**src/rtl/h14tx_pkg.sv**
```systemverilog
// h14tx_pkg: shared types and constants for the h14tx transmit path.
//   video_t   - one 8-bit colour channel
//   pattern_t - test-pattern selector (bars, ramp, checker, moving bar)
//   RGB_*     - 24-bit {R,G,B} colour constants
//   next_pattern() - cyclic successor of a pattern_t value
package h14tx_pkg;

    typedef logic [7:0] video_t;

    typedef enum logic [1:0] {
        PAT_BARS  = 2'd0,
        PAT_RAMP  = 2'd1,
        PAT_CHECK = 2'd2,
        PAT_BAR   = 2'd3
    } pattern_t;

    localparam logic [23:0] RGB_WHITE   = 24'hFF_FF_FF;
    localparam logic [23:0] RGB_BLACK   = 24'h00_00_00;
    localparam logic [23:0] RGB_BG      = 24'h11_11_11;
    localparam logic [23:0] RGB_YELLOW  = 24'hFF_FF_00;
    localparam logic [23:0] RGB_CYAN    = 24'h00_FF_FF;
    localparam logic [23:0] RGB_GREEN   = 24'h00_FF_00;
    localparam logic [23:0] RGB_MAGENTA = 24'hFF_00_FF;
    localparam logic [23:0] RGB_RED     = 24'hFF_00_00;
    localparam logic [23:0] RGB_BLUE    = 24'h00_00_FF;

    // Pattern cycle 0 -> 1 -> 2 -> 3 -> 0.
    function automatic pattern_t next_pattern(input pattern_t cur);
        pattern_t nxt;
        case (cur)
            PAT_BARS:  nxt = PAT_RAMP;
            PAT_RAMP:  nxt = PAT_CHECK;
            PAT_CHECK: nxt = PAT_BAR;
            PAT_BAR:   nxt = PAT_BARS;
            default:   nxt = PAT_BARS;
        endcase
        return nxt;
    endfunction

endpackage

```
**src/rtl/h14tx_debounce.sv**
```systemverilog
// h14tx_debounce: 2-flop synchroniser plus stable-level debouncer for a
// push-button. Emits a single-cycle pulse when the accepted level rises.
//   clk   - pixel clock
//   rst_n - synchronous active-low reset
//   btn   - raw asynchronous button pin, high = pressed
//   press - one-cycle pulse on an accepted 0->1 transition
module h14tx_debounce #(
    parameter int DebounceCycles = 1_000_000
) (
    input  logic clk,
    input  logic rst_n,
    input  logic btn,
    output logic press
);

    localparam int CntW = (DebounceCycles > 1) ? $clog2(DebounceCycles + 1) : 1;
    localparam logic [CntW-1:0] CntLast = CntW'(DebounceCycles - 1);

    logic            sync1_r;
    logic            sync2_r;
    logic            level_r;
    logic            press_r;
    logic [CntW-1:0] count_r;

    // Synchronise the pin, then count consecutive cycles that disagree with
    // the accepted level; the level flips on the DebounceCycles-th one.
    always_ff @(posedge clk) begin
        if (!rst_n) begin
            sync1_r <= 1'b0;
            sync2_r <= 1'b0;
            level_r <= 1'b0;
            press_r <= 1'b0;
            count_r <= '0;
        end else begin
            sync1_r <= btn;
            sync2_r <= sync1_r;
            press_r <= 1'b0;
            if (sync2_r != level_r) begin
                if (count_r == CntLast) begin
                    level_r <= sync2_r;
                    count_r <= '0;
                    // Only a rising accepted level is a press; release is silent.
                    press_r <= sync2_r;
                end else begin
                    count_r <= count_r + CntW'(1);
                end
            end else begin
                count_r <= '0;
            end
        end
    end

    assign press = press_r;

endmodule

```
**src/rtl/h14tx_pattgen.sv**
```systemverilog
// h14tx_pattgen: video test-pattern source feeding h14tx_dvo.
// Returns one registered RGB pixel per clock for the incoming (x,y), with a
// fixed one-cycle latency. A debounced button selects among four patterns;
// the change is applied only at the start of a frame.
//   clk     - pixel clock
//   rst_n   - synchronous active-low reset
//   btn     - raw asynchronous button, high = pressed
//   x, y    - raster coordinates from h14tx_dvo
//   video   - [2]=R, [1]=G, [0]=B, 8 bits each, registered
//   pattern - currently active pattern
module h14tx_pattgen
    import h14tx_pkg::*;
#(
    parameter int BitWidth       = 11,
    parameter int BitHeight      = 10,
    parameter int ActiveW        = 1280,
    parameter int ActiveH        = 720,
    parameter int DebounceCycles = 1_000_000
) (
    input  logic                 clk,
    input  logic                 rst_n,
    input  logic                 btn,
    input  logic [BitWidth-1:0]  x,
    input  logic [BitHeight-1:0] y,
    output video_t [2:0]         video,
    output pattern_t             pattern
);

    localparam logic [31:0] ActW    = 32'(ActiveW);
    localparam logic [31:0] ActH    = 32'(ActiveH);
    // Bar boundaries as constants so no divider is built.
    localparam logic [31:0] Bar1    = 32'((ActiveW / 8) * 1);
    localparam logic [31:0] Bar2    = 32'((ActiveW / 8) * 2);
    localparam logic [31:0] Bar3    = 32'((ActiveW / 8) * 3);
    localparam logic [31:0] Bar4    = 32'((ActiveW / 8) * 4);
    localparam logic [31:0] Bar5    = 32'((ActiveW / 8) * 5);
    localparam logic [31:0] Bar6    = 32'((ActiveW / 8) * 6);
    localparam logic [31:0] Bar7    = 32'((ActiveW / 8) * 7);
    localparam logic [31:0] BarStep = 32'd4;
    localparam logic [31:0] BarWide = 32'd16;

    logic                 press_s;
    logic                 frame_start_s;
    logic                 pend_any_s;
    logic [31:0]          x_ext_s;
    logic [31:0]          y_ext_s;
    logic [31:0]          bar_ext_s;
    logic [31:0]          bar_next_ext_s;
    pattern_t             pattern_next_s;
    logic                 pending_next_s;
    logic [BitWidth-1:0]  bar_next_s;
    logic [23:0]          pixel_s;

    pattern_t             pattern_r;
    logic                 pending_r;
    logic [BitWidth-1:0]  bar_pos_r;
    logic [BitWidth-1:0]  x_q_r;
    logic [BitHeight-1:0] y_q_r;
    video_t [2:0]         video_r;

    h14tx_debounce #(
        .DebounceCycles(DebounceCycles)
    ) u_debounce (
        .clk   (clk),
        .rst_n (rst_n),
        .btn   (btn),
        .press (press_s)
    );

    assign x_ext_s        = 32'(x);
    assign y_ext_s        = 32'(y);
    assign bar_ext_s      = 32'(bar_pos_r);
    assign bar_next_ext_s = 32'(bar_next_s);

    // (0,0) that was not already (0,0) last cycle: one pulse per frame even if
    // the DVO holds the origin for several cycles.
    assign frame_start_s = (x == '0 && y == '0) && !(x_q_r == '0 && y_q_r == '0);

    // A press arriving in the frame-start cycle itself still counts.
    assign pend_any_s = pending_r | press_s;

    // Next-state pattern, pending flag and bar position.
    always_comb begin
        pattern_next_s = pattern_r;
        pending_next_s = pend_any_s;
        bar_next_s     = bar_pos_r;
        if (frame_start_s) begin
            if (pend_any_s) begin
                pattern_next_s = next_pattern(pattern_r);
                pending_next_s = 1'b0;
            end else begin
                pattern_next_s = pattern_r;
                pending_next_s = 1'b0;
            end
            if (bar_ext_s + BarStep >= ActW) begin
                bar_next_s = '0;
            end else begin
                bar_next_s = bar_pos_r + BitWidth'(4);
            end
        end else begin
            pattern_next_s = pattern_r;
            bar_next_s     = bar_pos_r;
        end
    end

    // Pixel mux; uses next-state values so the origin pixel already shows the
    // new frame's pattern and bar position.
    always_comb begin
        pixel_s = RGB_BLACK;
        if (x_ext_s < ActW && y_ext_s < ActH) begin
            case (pattern_next_s)
                PAT_BARS: begin
                    if (x_ext_s < Bar1) begin
                        pixel_s = RGB_WHITE;
                    end else if (x_ext_s < Bar2) begin
                        pixel_s = RGB_YELLOW;
                    end else if (x_ext_s < Bar3) begin
                        pixel_s = RGB_CYAN;
                    end else if (x_ext_s < Bar4) begin
                        pixel_s = RGB_GREEN;
                    end else if (x_ext_s < Bar5) begin
                        pixel_s = RGB_MAGENTA;
                    end else if (x_ext_s < Bar6) begin
                        pixel_s = RGB_RED;
                    end else if (x_ext_s < Bar7) begin
                        pixel_s = RGB_BLUE;
                    end else begin
                        pixel_s = RGB_BLACK;
                    end
                end
                PAT_RAMP:  pixel_s = {x[7:0], x[7:0], x[7:0]};
                PAT_CHECK: pixel_s = (x[5] ^ y[5]) ? RGB_WHITE : RGB_BLACK;
                PAT_BAR: begin
                    // Clipping at ActiveW is covered by the active-area test.
                    if (x_ext_s >= bar_next_ext_s && x_ext_s < bar_next_ext_s + BarWide) begin
                        pixel_s = RGB_WHITE;
                    end else begin
                        pixel_s = RGB_BG;
                    end
                end
                default:   pixel_s = RGB_BLACK;
            endcase
        end else begin
            pixel_s = RGB_BLACK;
        end
    end

    // State and output registers.
    always_ff @(posedge clk) begin
        if (!rst_n) begin
            video_r   <= '0;
            pattern_r <= PAT_BARS;
            pending_r <= 1'b0;
            bar_pos_r <= '0;
            x_q_r     <= '0;
            y_q_r     <= '0;
        end else begin
            video_r   <= pixel_s;
            pattern_r <= pattern_next_s;
            pending_r <= pending_next_s;
            bar_pos_r <= bar_next_s;
            x_q_r     <= x;
            y_q_r     <= y;
        end
    end

    assign video   = video_r;
    assign pattern = pattern_r;

endmodule

```
**config.mk**
```make
export PLATFORM = ihp-sg13g2
export DESIGN_NAME = h14tx_pattgen
export DESIGN_NICKNAME = d
export VERILOG_FILES = /design/src/rtl/h14tx_pkg.sv /design/src/rtl/h14tx_debounce.sv /design/src/rtl/h14tx_pattgen.sv
export SDC_FILE = /design/constraint.sdc
export NUM_CORES = 1
export LEC_CHECK = 0
export ABC_AREA = 1
export BUFFER_PORTS_ARGS = -buffer_cell sg13g2_buf_2
export CAP_MARGIN = 20
export CORE_UTILIZATION = 45
export DETAILED_ROUTE_END_ITERATION = 8
export GPL_TIMING_DRIVEN = 0
export PLACE_DENSITY = 0.76
export SYNTH_ARGS = -nofsm -noshare
export SYNTH_HDL_FRONTEND = slang
export SYNTH_SLANG_ARGS = --single-unit
```
**constraint.sdc**
```tcl
create_clock -name clk -period 2.7 [get_ports clk]
set_input_delay 0.135 -clock clk [delete_from_list [all_inputs] [get_ports clk]]
set_output_delay 0.135 -clock clk [all_outputs]
set_load 0.01 [all_outputs]
```
### After elaboration in Yosys (flattened, before gate mapping)

Index checks and enable logic that the tools add are counted.

* logic and storage cells: 73
* output and inout bits: 26
* register bits: 83
* input bits: 24

* reduce and logical (&&, ||, !) cells: 17
* bitwise logic cells: 4
* magnitude comparators: 12
* add/sub/neg operators: 4
* mux-type cells: 15
* equal/unequal tests: 8

Operators by type and width (number)
* two-way mux 24 bit: 8
* case mux 24 bit (4 select lines): 1
* less-than comparator 11 x 10 -> 1 bit (second input constant): 3
* zero test 11 bit: 2
* less-than comparator 11 bit (second input constant): 2
* less-than comparator 11 x 9 -> 1 bit (second input constant): 2
* two-way mux 11 bit: 2
* adder 20 x 1 -> 20 bit (second input constant): 1
* equality test 20 bit (second input constant): 1
* zero test 10 bit: 2
* adder 11 x 3 -> 12 bit (second input constant): 1
* adder 11 x 5 -> 12 bit (second input constant): 1
* greater-or-equal comparator 12 x 11 -> 1 bit (second input constant): 1
* less-than comparator 11 x 12 -> 1 bit: 1
* adder 11 x 3 -> 11 bit (second input constant): 1
* greater-or-equal comparator 11 bit: 1
* less-than comparator 11 x 8 -> 1 bit (second input constant): 1
* less-than comparator 10 bit (second input constant): 1
* equality test 2 bit (second input constant): 4
* two-way mux 8 bit: 1
* case mux 2 bit (4 select lines): 1
* logical AND 1 bit: 5
* equality test 2 x 1 -> 1 bit (second input constant): 2
* zero test 2 bit: 2
* 10 further kinds: 13

### Logic depth before layout (Yosys ltp)

Gate-level depths: netlist of run 1.

* depth after elaboration: 10
* gate-level depth with buffers: 30
* gate-level depth less buffers: 30

### By module

From an unflattened synthesis of run 1, not the netlist that was laid out.

* cells, all modules: 522
* area, all modules: 7709.3 um^2

Modules (own cells, without submodules)
* h14tx_pattgen: cells each 398, seq. area each 2890.3 um^2, area an instance 5720.7 um^2, instances 1
* h14tx_debounce: cells each 124, seq. area each 1175.7 um^2, area an instance 1988.6 um^2, instances 1

### Least setup slack after synthesis of run 1

No wires, ideal clock.

* kind: input port to flip-flop
* from: input port x[10]
* to: register video_r, in the netlist video[13]
* data arrival time: 1748 ps
* buffers on the path: 3
* data required time: 2581 ps
* stages on the path: 21
* setup slack: 834 ps
* library setup time: 119 ps
* path through: buf_16 -> nor2_2 -> nand2_2 -> nor2_2 -> nand3_1 -> nor2_2 -> buf_8 -> nand3_1 -> a21oi_2 -> nand3_1 -> xnor2_1 -> nor2_1 -> nor2_2 -> nand2_2 -> nand2_2 -> nand2_2 -> nand3_1 -> buf_4 -> nand3_1 -> nor2b_1 -> nor2b_2

* cells in the longest elaborated chain, start to end: 9
* elaborated cells on any way between the ends: 28
* those cells by class: add/sub (1); order compare (8); eq/ne (3); mux (9); reduce/logical (7)

Ends and longest elaborated chain
* start: declaration: line h14tx_pattgen.sv:23 `input logic [BitWidth-1:0] x,`
* zero test 11 bit: line h14tx_pattgen.sv:77 `assign frame_start_s = (x == '0 && y == '0) && !(x_q_r == '0 && y_q_r == '0);`
* logical AND 1 bit (2 in a row): line h14tx_pattgen.sv:77
* two-way mux 11 bit: line h14tx_pattgen.sv:87 `if (frame_start_s) begin`
* adder 11 x 5 -> 12 bit: line h14tx_pattgen.sv:135 `if (x_ext_s >= bar_next_ext_s && x_ext_s < bar_next_ext_s + BarWide) begin`
* less-than comparator 11 x 12 -> 1 bit: line h14tx_pattgen.sv:135
* logical AND 1 bit: line h14tx_pattgen.sv:135
* two-way mux 24 bit: line h14tx_pattgen.sv:135
* case mux 24 bit (4 select lines): line h14tx_pattgen.sv:111 `case (pattern_next_s)`
* end signal: assignment: line h14tx_pattgen.sv:158 `video_r <= pixel_s;`
* end: declaration: line h14tx_pattgen.sv:59 `video_t [2:0] video_r;`

Several ways; a longest one is shown, not always the timed one.
A chain may end at the register's enable or synchronous reset.

### Worst setup path after layout of run 1

* from: input port x[10]
* to: register video_r, in the netlist video[15]

The elaborated chain is that of the path after synthesis.

==> results of run 1 <==
-- cell usage in the layout, fill, tap and decap left out, types with 11 or more instances in the layout --
cell / Yosys / final
inv_1: 66 / 79
buf_8: 3 / 19
nor2b_2: 21 / 21
inv_2: 11 / 11
buf_1: 9 / 23
nor2_1: 77 / 77
nand2_2: 23 / 23
nor2_2: 14 / 14
a21oi_1: 16 / 16
buf_2: 1 / 44
tiehi: 1 / 83
nor3_1: 23 / 23
dlygate4sd3_1: 0 / 18
dfrbpq_1: 83 / 83
nand3_1: 24 / 24
nand2_1: 88 / 88
o21ai_1: 12 / 12
nor2b_1: 24 / 24
-- Yosys cell counts (2+ instances only) --
cell type | count | share of area, %
nand3_1 | 24 | 2.7
nor2_2 | 14 | 1.9
o21ai_1 | 12 | 1.4
nor4_1 | 3 | 0.41
and2_1 | 2 | 0.23
nand2b_1 | 7 | 0.80
xnor2_1 | 4 | 0.73
nor2b_2 | 21 | 3.4
a21oi_1 | 16 | 1.8
nor3_1 | 23 | 2.6
nand2_2 | 23 | 3.2
inv_2 | 11 | 1.0
nor2b_1 | 24 | 2.7
a22oi_1 | 7 | 0.96
nand4_1 | 3 | 0.41
nor2_1 | 77 | 7.0
nor3_2 | 2 | 0.41
buf_4 | 5 | 0.91
inv_1 | 66 | 4.5
buf_8 | 3 | 0.89
or2_1 | 2 | 0.23
buf_1 | 9 | 0.82
dfrbpq_1 | 83 | 51
nand2_1 | 88 | 8.0
nand3b_1 | 2 | 0.32
-- power groups by stage --
stage	logic, uW	clock network (uW)	registers [uW]
global route	186	861	1700
floorplan	96.8	0	1720
global placement	143	0	1720
detailed placement	149	0	1720
CTS	167	811	1700
finish	167	791	1700
-- per-layer routing --
metal	vias up	wire length (um)	GRT usage (%)	share of wire [%]
Metal1	1995	-	-	-
Metal2	1513	7441	18.27	55
Metal3	118	5364	9.561	40
Metal4	0	752	0.2907	5.5
Metal5	-	0	0	0
-- state kept, by name, summed over array words and instances (netlist names), 2 cells and up --
| register | flops |
|---|---|
| video | 24 |
| u_debounce.count_r | 20 |
| bar_pos_r | 11 |
| x_q_r | 11 |
| y_q_r | 10 |
| pattern | 2 |
-- per-stage QoR --
stage	hold slack (ns)	cell area [um^2]	util (%)	std cells	worst slack, ns
2_1_floorplan	0.2144	8535	-	619	0.8338
3_3_place_gp	0.2452	8925	52.42	662	0.5232
3_5_place_dp	0.2474	9012	52.93	674	0.1293
4_1_cts	0.01626	9769	57.37	722	0.1844
5_1_grt	0.01323	9783	57.46	724	0.01141
6_report	0.02989	9783	57.46	724	0.1967
-- cell type report --
cell class	count	area [um^2]	area share (%)
Buffer	19	263.1	2.689
Clock buffer	17	391.9	4.006
Clock inverter	13	70.76	0.7233
Inverter	77	439.1	4.488
Multi-Input combinational cell	357	3164	32.34
Sequential cell	83	4066	41.56
Tie cell	83	602.4	6.157
Timing Repair Buffer	75	785.6	8.030
-- logic make-up after synthesis --
family | after synthesis
AND/OR/NAND/NOR | 316
buffers and inverters | 96
flip-flops | 83
AO/OA/AOI/OAI | 36
XOR/XNOR | 5
other | 1
-- what timing repair did --
item / CTS / global route
hold buffers: 18 / 0
setup buffers: 0 / 2
endpoints found under the setup margin: 0 / 5
gates resized for setup: 0 / 0
endpoints found under the hold margin: 18 / 0
-- how the worst max path moves through the flow --
| stage | to | cells past startpoint | slack [ns] |
|---|---|---|---|
| 2_1_floorplan | video[13] | 21 | 0.83 |
| 5_1_grt | video[13] | 27 | 0.01 |
| 3_3_place_gp | video[14] | 21 | 0.52 |
| 3_5_place_dp | video[5] | 23 | 0.13 |
| 6_report | video[15] | 23 | 0.20 |
| 4_1_cts | video[5] | 23 | 0.18 |
-- critical path: stages --
cell	delay (ns)
dlygate4sd3_1	0.41
buf_16	0.10
nor2_2	0.09
nand2_2	0.08
nor2_2	0.07
nand3_1	0.10
nor2_2	0.14
buf_8	0.11
buf_1	0.15
nand3_1	0.14
a21oi_2	0.10
nand3_1	0.16
xnor2_1	0.15
nor2_1	0.09
nor2_2	0.07
nand2_2	0.06
nand2_2	0.03
nand2_2	0.05
nand3_1	0.06
buf_4	0.11
nand3_1	0.14
nor2b_1	0.13
nor2b_2	0.05
==> results.yml, run 1 <==
synthesis:
  syn-mean-instance-area_um2: 14.79
  synthCells: 537
  synth-compound-area-share_pct: 4.339
  ys_types: 31
  synth_area_um2: 7940
  synthMuxAreaShare_pct: 0
  synth_comb_area_leader: "simple AND/OR/NAND/NOR gates"
  synthSimpleGateAreaFrac_pct: 34.60
  synth_flop_cell: "dfrbpq_1"
  synth_seq_area_share_pct: 51.21
  synth_xor_area_share_pct: 0.9141
  ys_seq_elements: 83
  synth_warnings: 1
layout:
  fill_cells: 900
  antenna_cells: 0
  drive_gt1_share_pct: 19.61
  areaGrowthSynthToFinish_pct: 23.22
  finalNetCount: 737
floorplanning:
  taps: 0
  coreArea_um2: 17030
  rows: 34
  dieArea_um2: 28170
  start_util_pct: 46.63
  fp.dieH_um: 167.8
  io_pins: 50
  die_x_um: 167.8
clock_tree:
  cts_tree: "done"
  cts_buffer_depth: 2
  cts_sinks: 83
  numCtsBuffers: 17
  clock-root-buffer: "buf_4"
  htree_num_levels: 4
  clk_latency_ns: 0.34
  clk_pin_slew_ns: 0.03
route:
  via_count: 3626
  ant_nets: 0
  drt_iter0_drc: 194
  routed_via_density: 5.008
  wl_mm: 13.56
  first_pass_iters: 4
  wl_per_cell_um: 18.73
  post-route-drc-count: 0
sta:
  skew_ns: 0.008938
  clock.fmax_mhz: 399.5
  report.final.hold_viol_count: 0
  grt_setup_unrepaired: "no"
  drv_fanout: 1
  slew_viol_final: 0
  fin_crit_sh_pct: 92.71
  fin_tns_setup_ns: 0
  slew_headroom_pct: 90.80
  setup_viol: 0
  worstMarginPinSlew_ns: 0.2306
  fin_crit_ns: 2.503
setup_path:
  arrival_ns: 2.72
  worstSetupPathType: "input pin to flip-flop"
  worstSetupEndpointType: "flip-flop"
  r2r_cells: 23
  crit_start: "x[10]"
  r2r-end: "video[15]"
  startpoint_type: "input pin"
  r2r_slack_ns: 0.33
  path_max_fanout: 8
  worstPathRequired_ns: 2.92
  r2r_start: "y_q_r[2]"
global_routing:
  grt_pass1_vias: 3593
  grt_antenna_before_repair: 0
  grt_max_degree: 17
  grt_pass1_wl_mm: 21.75
  grt_use_total_pct: 6.764
  grt_overflow_total: 0
power:
  seq_power_share_pct: 64.0
  p_clk_share_pct: 29.7
  p_leak_uw: 0.5136
  p_int_uw: 2238
  pwr-share-comb_pct: 6.3
  p_switching_uw: 423.2
  netSwitchingFraction_pct: 15.90
  powerDensity_nw_per_um2: 272.0
  ir_drop_mv: 3.160
  total_power_uw: 2662
outcome:
  violations: "fanout limit"
  outcome: "complete, but fails checks"
min_path:
  min_from: "x[1]"
  hold_depth: 3
  hold_class: "input pin to flip-flop"
  min_to: "x_q_r[1]"
placement:
  io_buffers: 43
  routabilityCongestion: 0.4749
  dp_hpwl_mm: 10.66
flow_run:
  maxCapViolCount: 0
Power figures use the tool's default switching activity.
==> inputs of run 2 (changes only) <==
--- a/config.mk
+++ b/config.mk
@@ -12,6 +12,7 @@
 export DETAILED_ROUTE_END_ITERATION = 8
 export GPL_TIMING_DRIVEN = 0
 export PLACE_DENSITY = 0.76
+export RECOVER_POWER = 100
 export SYNTH_ARGS = -nofsm -noshare
 export SYNTH_HDL_FRONTEND = slang
 export SYNTH_SLANG_ARGS = --single-unit
==> run 2 against run 1 <==
Effect of this change:
- the run still ends with fanout limit unresolved
- power is 0.22% lower
- sequential share of layout area is 0.63 points higher
- clock power hardly changed
- final area is 1.5% lower
- combinational power is 2% lower
- critical path type unchanged
- critical endpoint unchanged
- largest cell class unchanged
- highest routed layer unchanged
==> results.yml, run 2 (same netlist as run 1, synthesis figures left out) <==
sta:
  report.final.hold_viol_count: 0
  fin_crit_sh_pct: 93.27
  worstMarginPinSlew_ns: 0.2241
  clock.fmax_mhz: 397.1
  skew_ns: 0.01045
  slew_headroom_pct: 91.06
  worst_slack_ns: 0.1818
  setup_viol: 0
  fin_crit_ns: 2.518
  drv_fanout: 1
  fin_tns_setup_ns: 0
  slew_viol_final: 0
  grt_setup_unrepaired: "no"
clock_tree:
  cts_sinks: 83
  numCtsBuffers: 17
  clk_pin_slew_ns: 0.03
  clk_latency_ns: 0.34
  cts_buffer_depth: 2
  cts_tree: "done"
  clock-root-buffer: "buf_4"
  htree_num_levels: 4
layout:
  antenna_cells: 0
  drive_gt1_share_pct: 12.15
  fin_cells: 724
  layout_common_cells: "nand2_1 (95), inv_1 (85), dfrbpq_1 (83), tiehi (83), nor2_1 (81)"
  design_area_um2: 9638
  largest_register_ffs: 24
  final_common_cell: "nand2_1"
  finalNetCount: 737
  areaGrowthSynthToFinish_pct: 21.39
  fill_cells: 924
  register_area_um2: 4066
  multi_input_area_um2: 3114
route:
  wl_mm: 13.55
  first_pass_iters: 4
  post-route-drc-count: 0
  via_count: 3647
  routed_via_density: 5.037
  drt_iter0_drc: 219
  ant_nets: 0
  wl_per_cell_um: 18.72
placement:
  dp_hpwl_mm: 10.66
  io_buffers: 43
  placed_cell_area_um2: 9012
  routabilityCongestion: 0.4749
  place_inst: 674
  place_ws_ns: 0.1293
floorplanning:
  io_pins: 50
  start_util_pct: 46.63
  taps: 0
  rows: 34
  die_x_um: 167.8
  coreArea_um2: 17030
  dieArea_um2: 28170
  fp.dieH_um: 167.8
power:
  ir_drop_mv: 2.306
  powerDensity_nw_per_um2: 275.5
  p_leak_uw: 0.5150
global_routing:
  grt_pass1_wl_mm: 21.75
  grt_use_total_pct: 6.764
  grt_antenna_before_repair: 0
  grt_overflow_total: 0
  grt_max_degree: 17
  grt_pass1_vias: 3593
flow_run:
  maxCapViolCount: 0
setup_path:
  critPathSlowestCell: "dlygate4sd3_1"
  worstPathRequired_ns: 2.92
  path_max_fanout: 8
  startpoint_type: "input pin"
  worstSetupEndpointType: "flip-flop"
  arrival_ns: 2.74
  path_common_cell: "nand3_1"
  worstSetupPathType: "input pin to flip-flop"
  cpPeakStageDelay_ns: 0.41
  cp_cell_sequence: "dlygate4sd3_1 > buf_16 > nor2_2 > nand2_2 > nor2_2 > nand3_1 > nor2_2 > buf_1 > buf_1 > nand3_1 > a21oi_2 > nand3_1 > xnor2_1 > nor2_1 > nor2_2 > nand2_2 > nand2_2 > nand2_2 > nand3_1 > buf_4 > nand3_1 > nor2b_1 > nor2b_2"
min_path:
  hold_class: "input pin to flip-flop"
outcome:
  violations: "fanout limit"
  outcome: "complete, but fails checks"
run 2: layout make-up:
cell class,count,share of cell area (%)
Tie cell,83,6.250
Clock inverter,13,0.7342
Sequential cell,83,42.19
Multi-Input combinational cell,357,32.30
Timing Repair Buffer,75,7.549
Buffer,19,2.466
Inverter,77,4.443
Clock buffer,17,4.066
run 2: what timing repair did:
item                                   4_1_cts  5_1_grt
hold buffers                                18        0
resized for setup                            0        0
setup endpoints to repair                    0        5
endpoints found under the hold margin       18        0
setup buffers                                0        2
run 2: final timing paths:
check	start	end	slack (ns)	depth (start not counted)
setup / recovery	x[10]	video[15]	0.18	23
hold / removal	x[1]	x_q_r[1]	0.03	3
setup reg to reg	y_q_r[2]	video[15]	0.33	23
hold reg to reg	u_debounce.sync1_r	u_debounce.sync2_r	0.25	2
run 2: per-stage QoR:
stage / utilization, % / power, uW / hold slack, ns
after floorplan: - / 1820 / 0.2144
after global placement: 52.42 / 1863 / 0.2452
after detailed placement: 52.93 / 1870 / 0.2474
after CTS: 57.37 / 2680 / 0.01626
after global routing: 56.61 / 2746 / 0.01323
final: 56.61 / 2656 / 0.03094
run 2: metal layers:
layer	GRT usage [%]	vias to the layer above	wire length, um
Metal5	0	-	0
Metal4	0.2907	0	716
Metal3	9.561	136	5403
Metal2	18.27	1519	7434
Metal1	-	1992	-
run 2: worst max-delay path: cells and delay by family:
kind,cells,cell delay [ns]
compound gates,1,0.10
xor+xnor,1,0.15
buf+inv,5,0.91
simple gates,16,1.45
run 2: where the power goes:
| group | switching [uW] | internal [uW] | total (uW) |
|---|---|---|---|
| sequential | 4.69 | 1700 | 1700 |
| combinational | 88.5 | 74.4 | 163 |
| clock | 329 | 461 | 790 |
==> inputs of run 3 (changes only) <==
--- a/config.mk
+++ b/config.mk
@@ -9,6 +9,7 @@
 export BUFFER_PORTS_ARGS = -buffer_cell sg13g2_buf_2
 export CAP_MARGIN = 20
 export CORE_UTILIZATION = 45
+export CTS_BUF_LIST = sg13g2_buf_4 sg13g2_buf_8 sg13g2_buf_16
 export DETAILED_ROUTE_END_ITERATION = 8
 export GPL_TIMING_DRIVEN = 0
 export PLACE_DENSITY = 0.76
==> run 3 against run 2 <==
Effect of this change:
- the flow still finishes with violations (fanout limit)
- highest routed layer unchanged
- sequential share of layout area shrank 2.1 points
- critical path depth grew 1
- global-route usage grew 0.095 points
- sequential power about the same
- final cell count is 1.1% higher
- routed wire length rose by 1.6%
- worst setup slack lost 0.011 ns
- flip-flop and latch count stayed put
- clock-buffer cell count stayed put
==> results.yml, run 3 (same netlist as run 1, synthesis figures left out) <==
setup_path:
  r2r_cells: 23
  worstSetupPathType: "input pin to flip-flop"
  path_max_fanout: 8
  arrival_ns: 2.88
  worstSetupEndpointType: "flip-flop"
  startpoint_type: "input pin"
  worstPathRequired_ns: 3.05
global_routing:
  grt_pass1_vias: 3631
  grt_pass1_wl_mm: 22.10
  grt_max_degree: 17
  grt_use_total_pct: 6.859
  grt_antenna_before_repair: 0
  grt_overflow_total: 0
layout:
  final_common_cell: "nand2_1"
  layout_common_cells: "nand2_1 (95), inv_1 (85), dfrbpq_1 (83), tiehi (83), nor2_1 (81)"
  drive_gt1_share_pct: 12.98
  largest_register_ffs: 24
  antenna_cells: 0
  areaGrowthSynthToFinish_pct: 27.65
  fill_cells: 888
  finalNetCount: 745
  design_area_um2: 10140
route:
  drt_iter0_drc: 249
  wl_metal2_mm: 7.370
  routed_via_density: 5.078
  wl_mm: 13.77
  ant_nets: 0
  first_pass_iters: 4
  wl_metal3_mm: 5.488
  route.metal4.wl_um: 913
  via_count: 3717
  post-route-drc-count: 0
  wl_per_cell_um: 18.81
sta:
  setup_viol: 0
  slew_viol_final: 0
  hold_ws_ns: 0.08360
  worst_slack_ns: 0.1707
  fin_crit_sh_pct: 93.68
  report.final.hold_viol_count: 0
  slew_headroom_pct: 86.77
  skew_ns: 0.02199
  fin_tns_setup_ns: 0
  fin_crit_ns: 2.529
  drv_fanout: 1
  clock.fmax_mhz: 395.4
  worstMarginPinSlew_ns: 0.3317
  grt_setup_unrepaired: "no"
power:
  seq_power_share_pct: 53.2
  p_clk_share_pct: 41.4
  p_switching_uw: 497.6
  ir_drop_mv: 4.925
  netSwitchingFraction_pct: 15.57
  pwr-share-comb_pct: 5.4
  p_int_uw: 2699
  powerDensity_nw_per_um2: 315.4
  p_leak_uw: 0.4982
floorplanning:
  coreArea_um2: 17030
  dieArea_um2: 28170
  start_util_pct: 46.63
  io_pins: 50
  fp.dieH_um: 167.8
  die_x_um: 167.8
  taps: 0
  rows: 34
placement:
  placed_cell_area_um2: 9012
  io_buffers: 43
  routabilityCongestion: 0.4749
  place_ws_ns: 0.1293
  dp_hpwl_mm: 10.66
flow_run:
  maxCapViolCount: 0
min_path:
  hold_class: "input pin to flip-flop"
  hold_depth: 5
clock_tree:
  cts_tree: "done"
  cts_sinks: 83
  htree_num_levels: 4
  clock-root-buffer: "buf_4"
  cts_buffer_depth: 2
  clk_pin_slew_ns: 0.04
  clk_latency_ns: 0.47
  numCtsBuffers: 17
outcome:
  outcome: "complete, but fails checks"
  violations: "fanout limit"
-- run 3: stage by stage --
stage / std cells / total power, uW / utilization, %
global placement: 662 / 1863 / 52.42
floorplan: 619 / 1820 / -
finish: 732 / 3197 / 59.53
CTS: 730 / 3226 / 60.19
global route: 732 / 3295 / 59.53
detailed placement: 674 / 1870 / 52.93
-- run 3: layer usage --
metal	track usage [%]	up-vias	part of all wire (%)
Metal1	-	2010	-
Metal2	18.53	1555	54
Metal3	9.548	152	40
Metal4	0.4846	0	6.6
Metal5	0	-	0
-- run 3: final timing paths --
check | startpoint | end | slack, ns
min reg2reg | u_debounce.sync1_r | u_debounce.sync2_r | 0.25
max reg2reg | y_q_r[2] | video[15] | 0.31
min | x[6] | x_q_r[6] | 0.08
max | x[8] | video[15] | 0.17
-- run 3: critical path, cell delays in order --
cell,delay [ns]
dlygate4sd3_1,0.38
buf_8,0.08
buf_1,0.14
inv_1,0.13
nand2_2,0.09
nor2_2,0.07
nand3_1,0.10
nor2_2,0.11
buf_1,0.12
buf_1,0.17
nand3_1,0.14
a21oi_2,0.10
nand3_1,0.16
xnor2_1,0.15
nor2_1,0.09
nor2_2,0.08
nand2_2,0.06
nand2_2,0.03
nand2_2,0.05
nand3_1,0.05
buf_4,0.11
nand3_1,0.14
nor2b_1,0.13
nor2b_2,0.05
-- run 3: repair_timing --
action | CTS | global route
hold buffers | 26 | 0
resized for setup | 0 | 0
endpoints found under the hold margin | 25 | 0
setup buffers | 0 | 2
endpoints found under the setup margin | 0 | 1
-- run 3: layout make-up --
cell class                      instances  area, um^2  area share, %
Clock inverter                         13       70.76         0.6982
Timing Repair Buffer                   83       869.1          8.575
Sequential cell                        83        4066          40.12
Clock buffer                           17       740.3          7.304
Tie cell                               83       602.4          5.943
Multi-Input combinational cell        357        3114          30.72
Inverter                               77       428.2          4.225
Buffer                                 19       244.9          2.417
-- run 3: power groups by stage --
stage                     Combinational (uW)  Sequential (uW)  Clock [uW]
after floorplan                         96.8             1720           0
after global placement                   143             1720           0
after detailed placement                 149             1720           0
after CTS                                174             1700        1350
after global routing                     191             1700        1400
final                                    172             1700        1320
